## config.mk

```make
export PLATFORM = asap7
export DESIGN_NAME = tsv_shift_tx
export DESIGN_NICKNAME = d
export VERILOG_FILES = /design/src/rtl/tsv_shift_tx.sv
export SDC_FILE = /design/constraint.sdc
export NUM_CORES = 1
export LEC_CHECK = 0
export BUFFER_PORTS_ARGS = -buffer_cell BUFx2_ASAP7_75t_R
export CELL_PAD_IN_SITES_DETAIL_PLACEMENT = 1
export CELL_PAD_IN_SITES_GLOBAL_PLACEMENT = 2
export CORE_MARGIN = 1
export CORE_UTILIZATION = 40
export CORNER = WC
export CTS_CLUSTER_DIAMETER = 5
export CTS_CLUSTER_SIZE = 16
export DETAILED_ROUTE_END_ITERATION = 10
export HOLD_SLACK_MARGIN = 8.0
export PLACE_DENSITY = 0.92
export SYNTH_ARGS = -nofsm -noshare
export SYNTH_HDL_FRONTEND = slang
export SYNTH_SLANG_ARGS = --single-unit
```

## constraint.sdc

```tcl
# times in ps, capacitances in fF
create_clock -name clk -period 1430 [get_ports clk]
set_input_delay 71.5 -clock clk [delete_from_list [all_inputs] [get_ports clk]]
set_output_delay 71.5 -clock clk [all_outputs]
set_load 10 [all_outputs]
```

## src/rtl/tsv_shift_tx.sv

```systemverilog
// TSV transmitter with shift-based spare repair: a scan maps DATA_W logical bits onto
// DATA_W+2 physical TSVs around faulty ones, then drives data through that mapping.
module tsv_shift_tx #(
    parameter int DATA_W = 7
) (
    input  logic                  clk,
    input  logic                  rst_n,
    input  logic                  cfg_start,
    input  logic [DATA_W+1:0]     fault_map,
    input  logic                  in_valid,
    output logic                  in_ready,
    input  logic [DATA_W-1:0]     data_in,
    output logic [DATA_W+1:0]     tsv_out,
    output logic                  tsv_valid,
    output logic [3*DATA_W-1:0]   ctrl_flags,
    output logic                  cfg_done,
    output logic                  cfg_fail
);

    localparam int TSV_W = DATA_W + 2;
    localparam int IDX_W = $clog2(TSV_W);
    localparam int B_W   = $clog2(DATA_W + 1);

    typedef enum logic [1:0] {IDLE, SCAN, RUN, FAIL} state_t;

    state_t                 state;
    state_t                 state_nxt;
    logic                   done_nxt;
    logic                   load_cfg;
    logic                   bits_left;
    logic                   last_idx;
    logic                   accept;

    logic [TSV_W-1:0]       fmap;
    logic [IDX_W-1:0]       idx;
    logic [B_W-1:0]         b;
    logic [1:0]             s;
    logic [2*DATA_W-1:0]    shift_q;

    logic                   done_p1;
    logic [TSV_W-1:0]       tsv_word_p1;
    logic                   vld_p1;

    // Place each logical bit on TSV i+s_i; TSVs carrying no bit are driven 0.
    function automatic logic [TSV_W-1:0] map_word(input logic [DATA_W-1:0]   d,
                                                  input logic [2*DATA_W-1:0] sh);
        logic [TSV_W-1:0] w;
        w = '0;
        for (int i = 0; i < DATA_W; i++) begin
            w[i + int'(sh[2*i +: 2])] = d[i];
        end
        return w;
    endfunction

    assign load_cfg  = cfg_start && (state != SCAN);
    assign bits_left = (b < B_W'(DATA_W));
    assign last_idx  = (idx == IDX_W'(TSV_W - 1));
    assign accept    = in_valid && (state == RUN);

    always_ff @(posedge clk or negedge rst_n) begin
        if (!rst_n) begin
            state <= IDLE;
        end else begin
            state <= state_nxt;
        end
    end

    always_comb begin
        state_nxt = state;
        done_nxt  = 1'b0;
        case (state)
            IDLE, RUN, FAIL: begin
                if (cfg_start) state_nxt = SCAN;
            end
            SCAN: begin
                // A third counted fault would need shift 3, which the 3-input mux cannot select.
                if (fmap[idx] && bits_left && (s == 2'd2)) begin
                    state_nxt = FAIL;
                end else if (last_idx) begin
                    state_nxt = RUN;
                    done_nxt  = 1'b1;
                end
            end
            default: state_nxt = IDLE;
        endcase
    end

    always_ff @(posedge clk or negedge rst_n) begin
        if (!rst_n) begin
            fmap    <= '0;
            idx     <= '0;
            b       <= '0;
            s       <= '0;
            shift_q <= '0;
        end else if (load_cfg) begin
            fmap    <= fault_map;
            idx     <= '0;
            b       <= '0;
            s       <= '0;
            shift_q <= '0;
        end else if (state == SCAN) begin
            idx <= idx + IDX_W'(1);
            if (bits_left) begin
                if (fmap[idx]) begin
                    s <= s + 2'd1;
                end else begin
                    shift_q[2*b +: 2] <= s;
                    b                 <= b + B_W'(1);
                end
            end
        end
    end

    // Stage p1: registered TSV drive, valid flag and scan-done pulse.
    always_ff @(posedge clk or negedge rst_n) begin
        if (!rst_n) begin
            tsv_word_p1 <= '0;
            vld_p1      <= 1'b0;
            done_p1     <= 1'b0;
        end else begin
            vld_p1  <= accept;
            done_p1 <= done_nxt;
            if (accept) tsv_word_p1 <= map_word(data_in, shift_q);
        end
    end

    always_comb begin
        ctrl_flags = '0;
        if (state == RUN) begin
            for (int i = 0; i < DATA_W; i++) begin
                ctrl_flags[3*i +: 3] = 3'b001 << shift_q[2*i +: 2];
            end
        end
    end

    assign in_ready  = (state == RUN);
    assign cfg_fail  = (state == FAIL);
    assign cfg_done  = done_p1;
    assign tsv_out   = tsv_word_p1;
    assign tsv_valid = vld_p1;

endmodule

```

==> results.txt <==
- # H-tree levels: 2
- Summed over all failing endpoints, the final setup total negative slack is 0 ps.
- On the critical path, the stage with the largest delay is an instance of DFFASRHQNx1_ASAP7_75t_R.
* Site row count: 37
* Number of nets in the finished design: 419
- Setup violations remaining at the end of the flow were counted as 0.
- The detailed router placed 3225 vias in this run.
- The via count of the first global-routing pass came to 3098.
- The core region is 100 um^2.
- Clock-pin slew was measured on the worst setup and hold paths at 64 ps.
* Number of endpoints with negative hold slack in the final report: 0
- In this design, the stage delay of the slowest critical-path cell is 142 ps.
- M3 routed WL: 425 um
- The routed design has 868 um of wire.
* Cell Int Power: 89.6 uW
* Part of the power in combinational logic: 0.570
* Quantity of I/O buffers inserted on ports: 53
- Global route overflow: 0
- The analysis attributes to cell leakage a power of 477 nW.
* Ys Warns: 1
* Crit path capture type: output port
* Largest delay contributor family on the critical path: simple AND/OR/NAND/NOR gates
- IR analysis of the VDD net gives a maximum drop of 0.976 mV.
- #FFs+latches synth: 45
* Final cycle utilization of the critical path: 0.393
* Routed wire length per instance: 1.83 um
- Of the cells placed in the final design, the portion with a size suffix greater than 1 is 0.323.
- Startpoint of the lowest-slack register-to-register path: idx[0]
* Detail Placement HPWL: 667 um
- Sequential share of power: 0.341
- Final RePlAce weighted congestion: 0.532
- The first global-routing pass estimated 1430 um of wire.
- STA classifies the critical path startpoint as a flip-flop.
- The first routing iteration left 90 violations.
- The critical path contains buffers and inverters numbering 2 combined.
- Transition time at the pin with the least slew margin: 232 ps
- Status: finished clean
- Avg Synthesized Cell Area: 0.133 um^2
- Post-CTS repair changed the size of 0 cells.
* Cell taking the most area after synthesis: DFFASRHQNx1_ASAP7_75t_R
* Setup repair after global routing missed its margin: false
- After synthesis the cells add up to 40.9 um^2.
- The tree built by TritonCTS fans out to 45 sinks.
- In this run, distinct cell masters in the synthesized netlist total 28.
* Top Ports: 54
- The die covers 147 um^2.
* Maximum number of buffers from clock root to sink: 2
- Max Clk Rate: 1780 MHz
- Count of antenna-violating nets left after detailed routing: 0
* Worst min path class: in -> reg
- The clock arrives with 9.08 ps of skew.
- Y dimension of the die: 12.1 um
- Leading cell types by total area after synthesis: DFFASRHQNx1_ASAP7_75t_R, AO21x1_ASAP7_75t_R, AND3x1_ASAP7_75t_R
- Headroom to the max-slew limit came out at 0.274.
- End of the worst register-to-register path: shift_q[6]
* M4 layer wire length in the routed design: 56 um
- On the final layout, the worst hold slack is 20.6 ps.
* Switching power share of the total: 0.451
- Data arrival time at the worst-slack endpoint: 491 ps
- Area fraction of the dominant cell type after synthesis: 0.417
- Starting density of the core: 0.408
- Type of the worst setup path: reg -> out
- Along the worst path, the maximum fanout reaches 29.
* Number of instances in the synthesized netlist: 308
- The number of max-slew violations in the final report came to 0.
* Total CTS buffers: 5
- In this run the worst setup path terminates at ctrl_flags[0].
* Cell area power density: 3430 mW/mm^2
- TritonCTS built the clock tree.
- Die W: 12.1 um
- For flop-to-flop paths, the worst setup slack is 901 ps.
- Relative contribution of the clock network to total power: 0.089
- Root Buffer: BUFx2_ASAP7_75t_R
* Maximum number of pins on one net before global-route repair: 36
- Using the TritonRoute via totals, the vias-per-cell ratio works out to 6.80.
- In the final routing, the length of wire on M2 measures 360 um.
- The repair_antennas step left the layout with diodes totalling 0.
- In this run the power spent charging and discharging nets is 74.1 uW.
- Setup slack closes at 867 ps.
* Residual DRC count: 0
- Sequential share of the synthesized area: 0.417
- Across the run, the number of max-cap violations was 0.
- Data on the critical path is required at its endpoint by 1359 ps.
* Cell breakdown of the critical path: INVx1 > AND2x2 > AND3x1 > BUFx2
- Compared with the post-synthesis result, the final layout area differs by 17.0%.
* Min cycle time layout: 563 ps
- Crit. Startpoint: state[1]
- Counting buffers and inverters, the worst setup path is 4 cells deep.
- At the placement stage, the worst setup path has a slack of 912 ps.
- Clock latency of the later-clocked register in the worst-skew pair: 84 ps
* 1st-pass router iterations: 3
- For this run, the total global-route usage over all layers was measured as 0.0733.
- For the worst flop-to-flop path, the logic depth is 6.
==> stage by stage <==
step | utilization | std cells | area [um^2] | power (mW)
2_1_floorplan | - | 352 | 42.8 | 0.146
3_3_place_gp | 0.462 | 455 | 46.4 | 0.148
3_5_place_dp | 0.462 | 455 | 46.4 | 0.150
4_1_cts | 0.476 | 473 | 47.8 | 0.165
5_1_grt | 0.477 | 474 | 47.9 | 0.171
6_report | 0.477 | 474 | 47.9 | 0.164
==> area by class of cell <==
type / count / area (um^2)
Clock buffer: 7 / 0.612
Clock inverter: 1 / 0.0729
Fill cell: 706 / 52.5
Inverter: 42 / 1.94
Multi-Input combinational cell: 195 / 19.3
Sequential cell: 45 / 17.1
Tap cell: 74 / 2.16
Tie cell: 45 / 1.97
Timing Repair Buffer: 65 / 4.74
==> worst reg2reg max path, stage delays in order, from the launching register on <==
cell	delay, ps
DFFASRHQNx1_ASAP7_75t_R	164
AND2x2_ASAP7_75t_R	59
AO21x1_ASAP7_75t_R	39
AO221x1_ASAP7_75t_R	61
OAI21x1_ASAP7_75t_R	75
OR2x2_ASAP7_75t_R	66
OA211x2_ASAP7_75t_R	41
==> cell usage in the layout (no fill, tap or decap), types with 2 or more instances in the layout <==
cell type,instances
TIEHIx1_ASAP7_75t_R,45
OA21x2_ASAP7_75t_R,17
AND2x2_ASAP7_75t_R,15
NOR2x1_ASAP7_75t_R,15
OA211x2_ASAP7_75t_R,19
OR2x2_ASAP7_75t_R,3
OR3x1_ASAP7_75t_R,5
AOI211x1_ASAP7_75t_R,4
OAI21x1_ASAP7_75t_R,5
AO32x1_ASAP7_75t_R,18
AND3x1_ASAP7_75t_R,33
DFFASRHQNx1_ASAP7_75t_R,45
AOI21x1_ASAP7_75t_R,2
INVx1_ASAP7_75t_R,41
AO21x1_ASAP7_75t_R,39
NAND2x1_ASAP7_75t_R,13
BUFx2_ASAP7_75t_R,71
==> how the worst min path moves through the flow <==
stage                            start          to  slack (ps)  cells after the start
after floorplan                  rst_n        b[0]          43                      0
after global placement           rst_n  tsv_out[8]          82                      1
after detailed placement         rst_n  tsv_out[6]          82                      1
after CTS                 fault_map[8]     fmap[8]           8                      2
after global routing        data_in[0]  tsv_out[0]          12                      2
final                       data_in[0]  tsv_out[0]          21                      2
==> synth_stat cells <==
library cell	number
INVx1_ASAP7_75t_R	41
NOR2x1_ASAP7_75t_R	15
INVx8_ASAP7_75t_R	1
AND4x1_ASAP7_75t_R	1
XNOR2x2_ASAP7_75t_R	1
AO32x1_ASAP7_75t_R	18
BUFx12f_ASAP7_75t_R	1
OAI21x1_ASAP7_75t_R	5
OA211x2_ASAP7_75t_R	19
AND3x1_ASAP7_75t_R	33
AO221x1_ASAP7_75t_R	1
AOI22x1_ASAP7_75t_R	1
AOI21x1_ASAP7_75t_R	2
AOI221x1_ASAP7_75t_R	1
OR3x1_ASAP7_75t_R	5
AO22x1_ASAP7_75t_R	1
BUFx6f_ASAP7_75t_R	7
DFFASRHQNx1_ASAP7_75t_R	45
BUFx2_ASAP7_75t_R	16
OR5x1_ASAP7_75t_R	1
TIEHIx1_ASAP7_75t_R	1
OR2x2_ASAP7_75t_R	3
BUFx3_ASAP7_75t_R	1
NAND2x1_ASAP7_75t_R	13
AO21x1_ASAP7_75t_R	39
AND2x2_ASAP7_75t_R	15
AOI211x1_ASAP7_75t_R	4
OA21x2_ASAP7_75t_R	17
==> power by group through the flow <==
stage	clock, mW	sequential, mW	combinational (mW)
after detailed placement	0	0.0568	0.0931
after global placement	0	0.0567	0.0916
final	0.0147	0.0559	0.0936
after global routing	0.0157	0.0572	0.0983
after CTS	0.0150	0.0559	0.0936
after floorplan	0	0.0516	0.0948
==> per-layer routing <==
| layer | up-vias | share of wire | track usage |
|---|---|---|---|
| M3 | 159 | 0.49 | 0.148 |
| M1 | 1208 | - | - |
| M2 | 1826 | 0.41 | 0.171 |
| M4 | 32 | 0.065 | 0.0173 |
| M5 | 0 | 0.030 | 0.0207 |
| M7 | - | 0 | 0 |
| M6 | 0 | 0 | 0 |
==> cell families (layout without fill, tap and decap cells) <==
group,after synthesis,in the layout,synth area share
compound gates,108,108,0.284
simple gates,86,86,0.185
xor+xnor,1,1,0.00392
flops,45,45,0.417
other cells,1,45,0.00107
buf+inv,67,115,0.109
==> what timing repair did <==
item | 4_1_cts | 5_1_grt
hold endpoints to repair | 18 | 1
hold buffers | 10 | 1
setup buffers | 0 | 0
==> registers in the layout, indices dropped and copies added, names as in the netlist <==
register / count
cfg_done: 1
tsv_valid: 1
b: 3
shift_q: 14
fmap: 9
tsv_out: 9
state: 2
idx: 4
s: 2
Power figures use the tool's default switching activity.
